### src/rtl/mem_region_addr_gen_if.sv
// ---------------------------------------------------------------------------
// mem_region_addr_gen_if
// Bundles the configuration, burst-request and address-stream signals of the
// DRAM region address generator.
//   master : layer controller / DMA side (drives cfg_*, req_*, addr_ready)
//   slave  : the address generator itself
// Signals:
//   cfg_we, cfg_idx, cfg_base_mb, cfg_ready        base-register writes
//   req_valid, req_ready, req_region, req_off,
//   req_len, req_stride                            burst request
//   addr_valid, addr_ready, addr, addr_last        address beat stream
//   done, err                                      burst completion pulses
// ---------------------------------------------------------------------------
interface mem_region_addr_gen_if #(
  parameter int N_REG  = 7,
  parameter int ADDR_W = 32,
  parameter int LEN_W  = 16,
  parameter int MB_W   = 8
);
  localparam int RW = (N_REG > 1) ? $clog2(N_REG) : 1;

  logic              cfg_we;
  logic [RW-1:0]     cfg_idx;
  logic [MB_W-1:0]   cfg_base_mb;
  logic              cfg_ready;

  logic              req_valid;
  logic              req_ready;
  logic [RW-1:0]     req_region;
  logic [ADDR_W-1:0] req_off;
  logic [LEN_W-1:0]  req_len;
  logic [ADDR_W-1:0] req_stride;

  logic              addr_valid;
  logic              addr_ready;
  logic [ADDR_W-1:0] addr;
  logic              addr_last;

  logic              done;
  logic              err;

  modport master (
    output cfg_we, cfg_idx, cfg_base_mb,
    output req_valid, req_region, req_off, req_len, req_stride,
    output addr_ready,
    input  cfg_ready, req_ready, addr_valid, addr, addr_last, done, err
  );

  modport slave (
    input  cfg_we, cfg_idx, cfg_base_mb,
    input  req_valid, req_region, req_off, req_len, req_stride,
    input  addr_ready,
    output cfg_ready, req_ready, addr_valid, addr, addr_last, done, err
  );
endinterface

### src/rtl/mem_region_addr_gen.sv
// ---------------------------------------------------------------------------
// mem_region_addr_gen
// DRAM address generator for the accelerator memory map (conv info, FMI, FMO,
// KEX, KPW, KDW, stop). Holds per-region base registers in MiB, bounds-checks
// burst requests against the region size and streams byte addresses.
//
// Ports:
//   clk    clock
//   rst_n  synchronous active-low reset
//   bus    mem_region_addr_gen_if.slave:
//            cfg_*  base-register write (accepted in IDLE only)
//            req_*  burst request (region, offset, length, stride)
//            addr_* address beat stream with valid/ready and last flag
//            done   one-cycle pulse at burst end; err coincident on bounds fail
//
// Build option:
//   ADDR_WRAP_EN  when defined, beats wrap modulo the region size instead of
//                 rejecting bursts that run past the region limit; only the
//                 start offset and the stride are bounds-checked.
// ---------------------------------------------------------------------------
module mem_region_addr_gen #(
  parameter int          N_REG  = 7,
  parameter int          ADDR_W = 32,
  parameter int          LEN_W  = 16,
  parameter int          MB_W   = 8,
  parameter int unsigned DEF_BASE_MB [N_REG] = '{0, 2, 24, 46, 66, 84, 103},
  parameter int          MEM_MB = 128
) (
  input logic                  clk,
  input logic                  rst_n,
  mem_region_addr_gen_if.slave bus
);

  localparam int RW = (N_REG > 1) ? $clog2(N_REG) : 1;
  localparam int EW = ADDR_W + LEN_W;
  localparam logic [ADDR_W-1:0] MEM_BYTES = ADDR_W'(MEM_MB) << 20;

  typedef enum logic [1:0] {S_IDLE, S_CHECK, S_BURST} state_e;

  function automatic logic [ADDR_W-1:0] mb_to_byte(input logic [MB_W-1:0] mb);
    return ADDR_W'(mb) << 20;
  endfunction

  // Last byte offset touched by the burst, wide enough that it never wraps.
  function automatic logic [EW-1:0] burst_end(input logic [ADDR_W-1:0] off,
                                              input logic [LEN_W-1:0]  len,
                                              input logic [ADDR_W-1:0] stride);
    logic [LEN_W-1:0] nm1;
    nm1 = len - 1'b1;
    return EW'(off) + EW'(nm1) * EW'(stride);
  endfunction

  state_e            state_q, state_d;
  logic [MB_W-1:0]   base_q [N_REG];
  logic              done_q, done_d;
  logic              err_q, err_d;

  logic [RW-1:0]     region_q;
  logic [ADDR_W-1:0] off_q;
  logic [LEN_W-1:0]  len_q;
  logic [ADDR_W-1:0] stride_q;
  logic [ADDR_W-1:0] cur_q, cur_d;
  logic [LEN_W-1:0]  cnt_q;

  logic [ADDR_W-1:0] lim_byte [N_REG];
  logic [ADDR_W-1:0] reg_size [N_REG];
  logic [ADDR_W-1:0] sel_base, sel_size;
  logic              len_zero, range_err, last_beat;

  // Region geometry: limit is the next region's base; a non-monotonic map
  // leaves an empty region rather than a huge wrapped one.
  always_comb begin
    for (int i = 0; i < N_REG; i++) lim_byte[i] = MEM_BYTES;
    for (int i = 0; i < N_REG - 1; i++) lim_byte[i] = mb_to_byte(base_q[i+1]);
    for (int i = 0; i < N_REG; i++) begin
      reg_size[i] = (lim_byte[i] > mb_to_byte(base_q[i]))
                    ? lim_byte[i] - mb_to_byte(base_q[i]) : '0;
    end
  end

  // Out-of-range region indices match nothing and so see size 0.
  always_comb begin
    sel_base = '0;
    sel_size = '0;
    for (int i = 0; i < N_REG; i++) begin
      if (region_q == RW'(i)) begin
        sel_base = mb_to_byte(base_q[i]);
        sel_size = reg_size[i];
      end
    end
  end

  assign len_zero  = (len_q == '0);
  assign last_beat = (cnt_q == len_q - 1'b1);

`ifdef ADDR_WRAP_EN
  logic [ADDR_W-1:0] wbase_q, wsize_q, woff_q, woff_d;
  logic [ADDR_W:0]   wsum;

  assign range_err = (sel_size == '0) || (off_q >= sel_size) || (stride_q >= sel_size);

  // Offset and stride are both below size, so one subtract restores range.
  always_comb begin
    wsum   = {1'b0, woff_q} + {1'b0, stride_q};
    woff_d = (wsum >= {1'b0, wsize_q}) ? ADDR_W'(wsum - {1'b0, wsize_q}) : ADDR_W'(wsum);
    cur_d  = wbase_q + woff_d;
  end

  always_ff @(posedge clk) begin
    if (state_q == S_CHECK) begin
      wbase_q <= sel_base;
      wsize_q <= sel_size;
      woff_q  <= off_q;
    end else if (state_q == S_BURST && bus.addr_ready) begin
      woff_q  <= woff_d;
    end
  end
`else
  assign range_err = (burst_end(off_q, len_q, stride_q) >= EW'(sel_size));
  assign cur_d     = cur_q + stride_q;
`endif

  // ---- control registers: state, pulses, base map ----
  always_ff @(posedge clk) begin
    if (!rst_n) begin
      state_q <= S_IDLE;
      done_q  <= 1'b0;
      err_q   <= 1'b0;
      for (int i = 0; i < N_REG; i++) base_q[i] <= MB_W'(DEF_BASE_MB[i]);
    end else begin
      state_q <= state_d;
      done_q  <= done_d;
      err_q   <= err_d;
      // Written on the same edge a request is latched, so CHECK sees it.
      if (state_q == S_IDLE && bus.cfg_we) begin
        for (int i = 0; i < N_REG; i++) begin
          if (bus.cfg_idx == RW'(i)) base_q[i] <= bus.cfg_base_mb;
        end
      end
    end
  end

  // ---- request latch and beat datapath ----
  always_ff @(posedge clk) begin
    if (state_q == S_IDLE && bus.req_valid) begin
      region_q <= bus.req_region;
      off_q    <= bus.req_off;
      len_q    <= bus.req_len;
      stride_q <= bus.req_stride;
    end
    if (state_q == S_CHECK) begin
      cur_q <= sel_base + off_q;
      cnt_q <= '0;
    end else if (state_q == S_BURST && bus.addr_ready) begin
      cur_q <= cur_d;
      cnt_q <= cnt_q + 1'b1;
    end
  end

  // ---- next state ----
  always_comb begin
    state_d = state_q;
    done_d  = 1'b0;
    err_d   = 1'b0;
    case (state_q)
      S_IDLE: begin
        if (bus.req_valid) state_d = S_CHECK;
      end
      S_CHECK: begin
        if (len_zero) begin
          state_d = S_IDLE;
          done_d  = 1'b1;
        end else if (range_err) begin
          state_d = S_IDLE;
          done_d  = 1'b1;
          err_d   = 1'b1;
        end else begin
          state_d = S_BURST;
        end
      end
      S_BURST: begin
        if (bus.addr_ready && last_beat) state_d = S_IDLE;
      end
      default: state_d = S_IDLE;
    endcase
  end

  // ---- outputs ----
  // done for a streamed burst coincides with the final handshake, so it
  // combines the registered last flag with addr_ready.
  always_comb begin
    bus.cfg_ready  = 1'b0;
    bus.req_ready  = 1'b0;
    bus.addr_valid = 1'b0;
    bus.addr       = '0;
    bus.addr_last  = 1'b0;
    bus.done       = done_q;
    bus.err        = err_q;
    case (state_q)
      S_IDLE: begin
        bus.cfg_ready = 1'b1;
        bus.req_ready = 1'b1;
      end
      S_BURST: begin
        bus.addr_valid = 1'b1;
        bus.addr       = cur_q;
        bus.addr_last  = last_beat;
        bus.done       = done_q | (bus.addr_ready & last_beat);
      end
      default: ;
    endcase
  end

endmodule

### src/flat_wrapper.sv
// flat-port wrapper written by rule: the top's interface ports become plain ports
module mem_region_addr_gen_flat 
#(
  parameter int          N_REG  = 7,
  parameter int          ADDR_W = 32,
  parameter int          LEN_W  = 16,
  parameter int          MB_W   = 8,
  parameter int unsigned DEF_BASE_MB [N_REG] = '{0, 2, 24, 46, 66, 84, 103},
  parameter int          MEM_MB = 128
)
  (clk, rst_n, bus_cfg_we, bus_cfg_idx, bus_cfg_base_mb, bus_req_valid, bus_req_region, bus_req_off, bus_req_len, bus_req_stride, bus_addr_ready, bus_cfg_ready, bus_req_ready, bus_addr_valid, bus_addr, bus_addr_last, bus_done, bus_err);
  mem_region_addr_gen_if #(.N_REG(N_REG), .ADDR_W(ADDR_W), .LEN_W(LEN_W), .MB_W(MB_W)) bus_i ();
  input logic clk;
  input logic rst_n;
  input wire logic [$bits(bus_i.cfg_we)-1:0] bus_cfg_we;
  input wire logic [$bits(bus_i.cfg_idx)-1:0] bus_cfg_idx;
  input wire logic [$bits(bus_i.cfg_base_mb)-1:0] bus_cfg_base_mb;
  input wire logic [$bits(bus_i.req_valid)-1:0] bus_req_valid;
  input wire logic [$bits(bus_i.req_region)-1:0] bus_req_region;
  input wire logic [$bits(bus_i.req_off)-1:0] bus_req_off;
  input wire logic [$bits(bus_i.req_len)-1:0] bus_req_len;
  input wire logic [$bits(bus_i.req_stride)-1:0] bus_req_stride;
  input wire logic [$bits(bus_i.addr_ready)-1:0] bus_addr_ready;
  output wire logic [$bits(bus_i.cfg_ready)-1:0] bus_cfg_ready;
  output wire logic [$bits(bus_i.req_ready)-1:0] bus_req_ready;
  output wire logic [$bits(bus_i.addr_valid)-1:0] bus_addr_valid;
  output wire logic [$bits(bus_i.addr)-1:0] bus_addr;
  output wire logic [$bits(bus_i.addr_last)-1:0] bus_addr_last;
  output wire logic [$bits(bus_i.done)-1:0] bus_done;
  output wire logic [$bits(bus_i.err)-1:0] bus_err;
  assign bus_i.cfg_we = bus_cfg_we;
  assign bus_i.cfg_idx = bus_cfg_idx;
  assign bus_i.cfg_base_mb = bus_cfg_base_mb;
  assign bus_i.req_valid = bus_req_valid;
  assign bus_i.req_region = bus_req_region;
  assign bus_i.req_off = bus_req_off;
  assign bus_i.req_len = bus_req_len;
  assign bus_i.req_stride = bus_req_stride;
  assign bus_i.addr_ready = bus_addr_ready;
  assign bus_cfg_ready = bus_i.cfg_ready;
  assign bus_req_ready = bus_i.req_ready;
  assign bus_addr_valid = bus_i.addr_valid;
  assign bus_addr = bus_i.addr;
  assign bus_addr_last = bus_i.addr_last;
  assign bus_done = bus_i.done;
  assign bus_err = bus_i.err;
  mem_region_addr_gen #(.N_REG(N_REG), .ADDR_W(ADDR_W), .LEN_W(LEN_W), .MB_W(MB_W), .DEF_BASE_MB(DEF_BASE_MB), .MEM_MB(MEM_MB)) u_core (.clk(clk), .rst_n(rst_n), .bus(bus_i));
endmodule
### config.mk
export PLATFORM = ihp-sg13g2
export DESIGN_NAME = mem_region_addr_gen_flat
export DESIGN_NICKNAME = d
export VERILOG_FILES = /design/src/rtl/mem_region_addr_gen_if.sv /design/src/rtl/mem_region_addr_gen.sv /design/src/flat_wrapper.sv
export SDC_FILE = /design/constraint.sdc
export NUM_CORES = 2
export LEC_CHECK = 0
export ABC_AREA = 1
export BUFFER_PORTS_ARGS = -buffer_cell sg13g2_buf_2
export CAP_MARGIN = 10
export CORE_UTILIZATION = 40
export DETAILED_ROUTE_END_ITERATION = 10
export MAX_ROUTING_LAYER = Metal4
export RECOVER_POWER = 100
export REMOVE_ABC_BUFFERS = 1
export SLEW_MARGIN = 15
export SYNTH_ARGS = -nofsm -noshare
export SYNTH_HDL_FRONTEND = slang
export SYNTH_SLANG_ARGS = --single-unit
### constraint.sdc
create_clock -name clk -period 8.75 [get_ports clk]
set_input_delay 0.875 -clock clk [delete_from_list [all_inputs] [get_ports clk]]
set_output_delay 0.875 -clock clk [all_outputs]
set_load 0.005 [all_outputs]
== Yosys cells after proc, flatten, opt, wreduce, memory -nomap -nowiden ==
Memories as Yosys holds them, arrays and structs flattened.
Cells that the tools add are included.
Widths: inputs -> output; s select.

* Flip-flop bits (word level): 135
* Memory bits (writable): 56
* Input bits: 99
* Logic and storage cells: 142
* Memories kept: 1

* Add/subtract/negate cells: 12
* Multiply operators: 1
* Order comparisons: 8
* Equality and inequality tests: 17
* Multiplexer cells: 71
* Bitwise gates (word level): 11
* Reductions and logical operators: 12

{| class="wikitable"
|+ Memories
! memory !! words !! bits a word !! rd ports !! clocked after memory_dff !! wr ports !! RTL line !! RTL
|-
| u_core.base_q || 7 || 8 || 7 || 0 || 7 || mem_region_addr_gen.sv:54 || <nowiki>logic [MB_W-1:0] base_q [N_REG];</nowiki>
|}

{| class="wikitable"
|+ Operators by type and width
! operator !! number
|-
| $mux 32 || 17
|-
| $mux 28 || 7
|-
| $sub 28x28->29 || 6
|-
| $gt 28x28->1 || 6
|-
| $mux 8 || 7
|-
| $add 32x48->48 || 1
|-
| $ge 48x32->1 || 1
|-
| $mul 16x32->48 || 1
|-
| $mux 1 || 35
|-
| $add 28x32->32 || 1
|-
| $add 32x32->32 || 1
|-
| $sub 28x28->29 const A || 1
|-
| $gt 28x28->1 const A || 1
|-
| $eq 3x3->1 const B || 6
|-
| $add 16x1->16 const B || 1
|-
| $eq 16x16->1 || 1
|-
| $logic_not 16->1 || 1
|-
| $sub 16x1->16 const B || 1
|-
| $eq 3x2->1 const B || 4
|-
| $mux 2 || 4
|-
| $or 1x1->1 || 8
|-
| $eq 3x1->1 const B || 2
|-
| $logic_not 3->1 || 2
|-
| $pmux 2 s3 || 1
|-
| other kinds (10) || 16
|}

== Longest topological paths before layout ==
An unclocked memory read counts as a cell.

* Depth after elaboration: 14
* Depth in mapped cells: 68

== Worst setup path after synthesis ==
OpenSTA, ideal clock, no wires.

* Kind: flip-flop to flip-flop
* From: register u_core.len_q[1]
* To: register u_core.state_q[1]
* Data arrival time: 4.580 ns
* Path slack: 4.051 ns
* Cell stages (with the launch flop): 51
* Path buffers: 6
* Period minus slack after synthesis: 4.699 ns
* Path through: dfrbpq_1 buf_16 nor2_2 nand4_1 nor3_2 nand4_1 buf_4 nor3_2 nand3_1 nor2_2 nand2_2 nand2_2 buf_8 buf_16 buf_16 nand2_1 xnor2_1 xor2_1 [... 15 more ...] inv_1 nor2_1 and2_1 buf_2 nand2_1 o21ai_1 a21oi_2 nand3_1 nand3_1 nor2_1 nand2_1 nor2_1 nand3_1 nor2_1 nand3_1 nor2b_2 nand2_2 nand2_2

* Word-level cells in the longest chain between the ends: 7
* Elaborated cells on any way between the ends: 12
* Those cells by class: 2 x add/sub; 1 x mul; 1 x order compare; 2 x eq/ne; 3 x mux; 3 x reduce/logical

{| class="wikitable"
|+ Ends and longest elaborated chain
! element !! RTL line !! RTL
|-
| from (decl) || mem_region_addr_gen.sv:60 || <nowiki>logic [LEN_W-1:0] len_q;</nowiki>
|-
| from (signal assigned) || mem_region_addr_gen.sv:148 || <nowiki>len_q <= bus.req_len;</nowiki>
|-
| $sub 16x1->16 || mem_region_addr_gen.sv:49, mem_region_addr_gen.sv:94 ||
|-
| $mul 16x32->48 || mem_region_addr_gen.sv:50 || <nowiki>return EW'(off) + EW'(nm1) * EW'(stride);</nowiki>
|-
| $add 32x48->48 || mem_region_addr_gen.sv:50 ||
|-
| $ge 48x32->1 || mem_region_addr_gen.sv:119 || <nowiki>assign range_err = (burst_end(off_q, len_q, stride_q) >= EW'(sel_size));</nowiki>
|-
| $mux 2 || mem_region_addr_gen.sv:173 || <nowiki>end else if (range_err) begin</nowiki>
|-
| $mux 2 || mem_region_addr_gen.sv:170 || <nowiki>if (len_zero) begin</nowiki>
|-
| $pmux 2 s3 || mem_region_addr_gen.sv:165 || <nowiki>case (state_q)</nowiki>
|-
| to (signal assigned) || mem_region_addr_gen.sv:131 || <nowiki>state_q <= state_d;</nowiki>
|-
| to (decl) || mem_region_addr_gen.sv:53 || <nowiki>state_e state_q, state_d;</nowiki>
|}

Several ways; a longest one is shown, not always the timed one.
A chain may end at the register's enable or synchronous reset.

== Worst setup path in the final report ==
Same ends and word-level chain as after synthesis.

==> flow_summary.toml <==
[sta]
tightest_slew_ns = 0.561
period_share = 0.770
tns_ns = 0
relSlewSlack = 0.776
worst_slack_ns = 2.01
drv_fanout = 1
hold_violations = 0
rsz0062_at_grt = "false"
period_minus_slack_ns = 6.74
slew_viol_final = 0
fmax_mhz = 148
skew_ns = 0.0122
setup_viol = 0

[status]
status = "complete, but fails checks"
violations = "max-fanout violations"

[setup_path]
cp-start-kind = "flip-flop"
worstPathArrival_ns = 6.93
endpoint_kind = "flip-flop"
path_common_cell = "nand2_1"
reg2reg_to = "u_core.state_q[1]"
r2r-start = "u_core.len_q[1]"
endpoint = "u_core.state_q[1]"
r2r_cells = 43
worstPathRequired_ns = 8.95
crit_slowest_cell = "nand4_1"
r2r_slack_ns = 2.01
cp_slowest_stage_delay_ns = 0.38
crit_fanout = 8
critical_path_class = "reg -> reg"
startpoint = "u_core.len_q[1]"

[cells_and_area]
n_fill_cell = 9168
drive_gt1_frac = 0.0535
nets = 5599
area_growth_pct = 5.88
finalNonFillerCells = 5499
num_antenna_cells = 0
fin_area_mm2 = 0.0601

[detailed_routing]
drc_errors = 0
wirelength_mm = 141
via_per_inst = 5.86
drt_iter0_drc = 1727
dr.pass1.iters = 8
num_vias = 32197
final_antenna_net_count = 0
routedWlPerCell_um = 25.7

[clock_network]
cts-resized-gates = 0
ctsRootBufferMaster = "buf_16"
numCtsBuffers = 49
clock_sink_count = 191
tritoncts = "built"
htreeDepth = 5
clk_latency_ns = 0.32
path_clk_slew_ns = 0.02
holdBufCountCts = 0
cts_setup_buffers = 0
cts_buffer_depth = 3

[synth]
ys_types = 37
syn_area_mm2 = 0.0567
yosysWarnings = 2
synth_top_area_cell = "dfrbpq_1"
synth.most_common_cell = "nor2_1"
yosys_register_bits = 191
synth_cells = 5227
avgSynthCellArea_um2 = 10.9
synth.top_cell.area_share = 0.165
ys_top_cells_by_count = "nor2_1, nand2_1, inv_1"
synth_top_flop_cell = "dfrbpq_1"
ys_seq_area_frac = 0.165
synth.area.top_cells = "dfrbpq_1, xnor2_1, xor2_1, nor2_1, nand2_1"

[placed_design]
port_buffers = 136
dp_slack_ns = 2.56
place_area_mm2 = 0.0579
dp.cells = 5449
dpl.hpwl_mm = 119
place_congestion = 0.641

[global_routing]
grt_usage = 0.147
grt_max_degree = 17
grt_pass1_vias = 31571
antenna_found_initial = 0
grt_pass1_wl_mm = 214
gr-total-overflow = 0

[floorplanning]
die_h_um = 412
start_util = 0.403
pin_count = 137
die_w_um = 412
core-area_mm2 = 0.141
fp.dieArea_mm2 = 0.169
row_count = 99
nWellTaps = 0

[job]
cap_violations = 0

[hold_path]
min_path_type = "reg -> reg"
## logic make-up (layout without fill, tap and decap cells)
family | after synthesis | after routing | share of synthesized area
and+or+nand+nor | 2481 | 2481 | 0.354
xor gates and xnor gates | 898 | 898 | 0.230
AOI/OAI and AO/OA | 825 | 825 | 0.145
buffers and inverters | 811 | 893 | 0.0994
DFF | 191 | 191 | 0.165
muxes | 20 | 20 | 0.00643
other | 1 | 191 | 0.000128
## per-stage QoR
step	util	hold WS [ns]
floorplan	-	0.276
global placement	0.411	0.295
detailed placement	0.411	0.296
CTS	0.427	0.303
global route	0.426	0.320
finish	0.426	0.303
## flip-flops by register name, summed over array words and instances (netlist names)
register	flops
u_core.stride_q	32
u_core.base_q	56
u_core.done_q	1
u_core.region_q	3
u_core.cur_q	32
u_core.bus.err	1
u_core.len_q	16
u_core.cnt_q	16
u_core.off_q	32
u_core.state_q	2
## critical path, delay by kind of cell, from the launching register on
family          cells  cell delay (ns)
xor+xnor            7             1.03
buf+inv             3             0.57
flops               1             0.20
compound gates      5             0.88
simple gates       28             3.93
## metal layers
layer / track usage / part of all wire / wire (um)
Metal5: - / 0 / 0
Metal4: 0.00157 / 0.042 / 5880
Metal3: 0.183 / 0.46 / 65500
Metal2: 0.248 / 0.49 / 69800
## worst min-delay path by stage
stage	end	startpoint	slack, ns	depth (start not counted)
floorplan	u_core.cnt_q[15]	u_core.cnt_q[15]	0.28	1
global placement	u_core.cnt_q[15]	u_core.cnt_q[15]	0.29	1
detailed placement	u_core.cnt_q[4]	u_core.cnt_q[4]	0.30	2
CTS	u_core.cnt_q[4]	u_core.cnt_q[4]	0.30	2
global route	u_core.cnt_q[8]	u_core.cnt_q[8]	0.32	2
finish	u_core.cnt_q[4]	u_core.cnt_q[4]	0.30	2
## cell usage in the layout (no fill, tap or decap), types with 157 or more instances in the layout
cell type and count:
nand2b_1 157, buf_1 218, tiehi 191, xor2_1 423, nand2_1 744, inv_1 506, dfrbpq_1 191, xnor2_1 475
nor2_1 806, nand3_1 227, a21oi_1 437, nor2b_1 236
## final cells by class
type	count	area [um^2]	area share
multi-input combinational	4224	41700	0.694
sequential	191	9360	0.156
inverter	525	2900	0.0484
timing repair buffer	318	2490	0.0414
clock buffer	49	2220	0.0370
tie	191	1390	0.0231
clock inverter	1	5.44	0.0000906
Power is left out: the tool's default activity adds up to more than one toggle a clock period on the data nets, which glitch-free logic cannot reach.
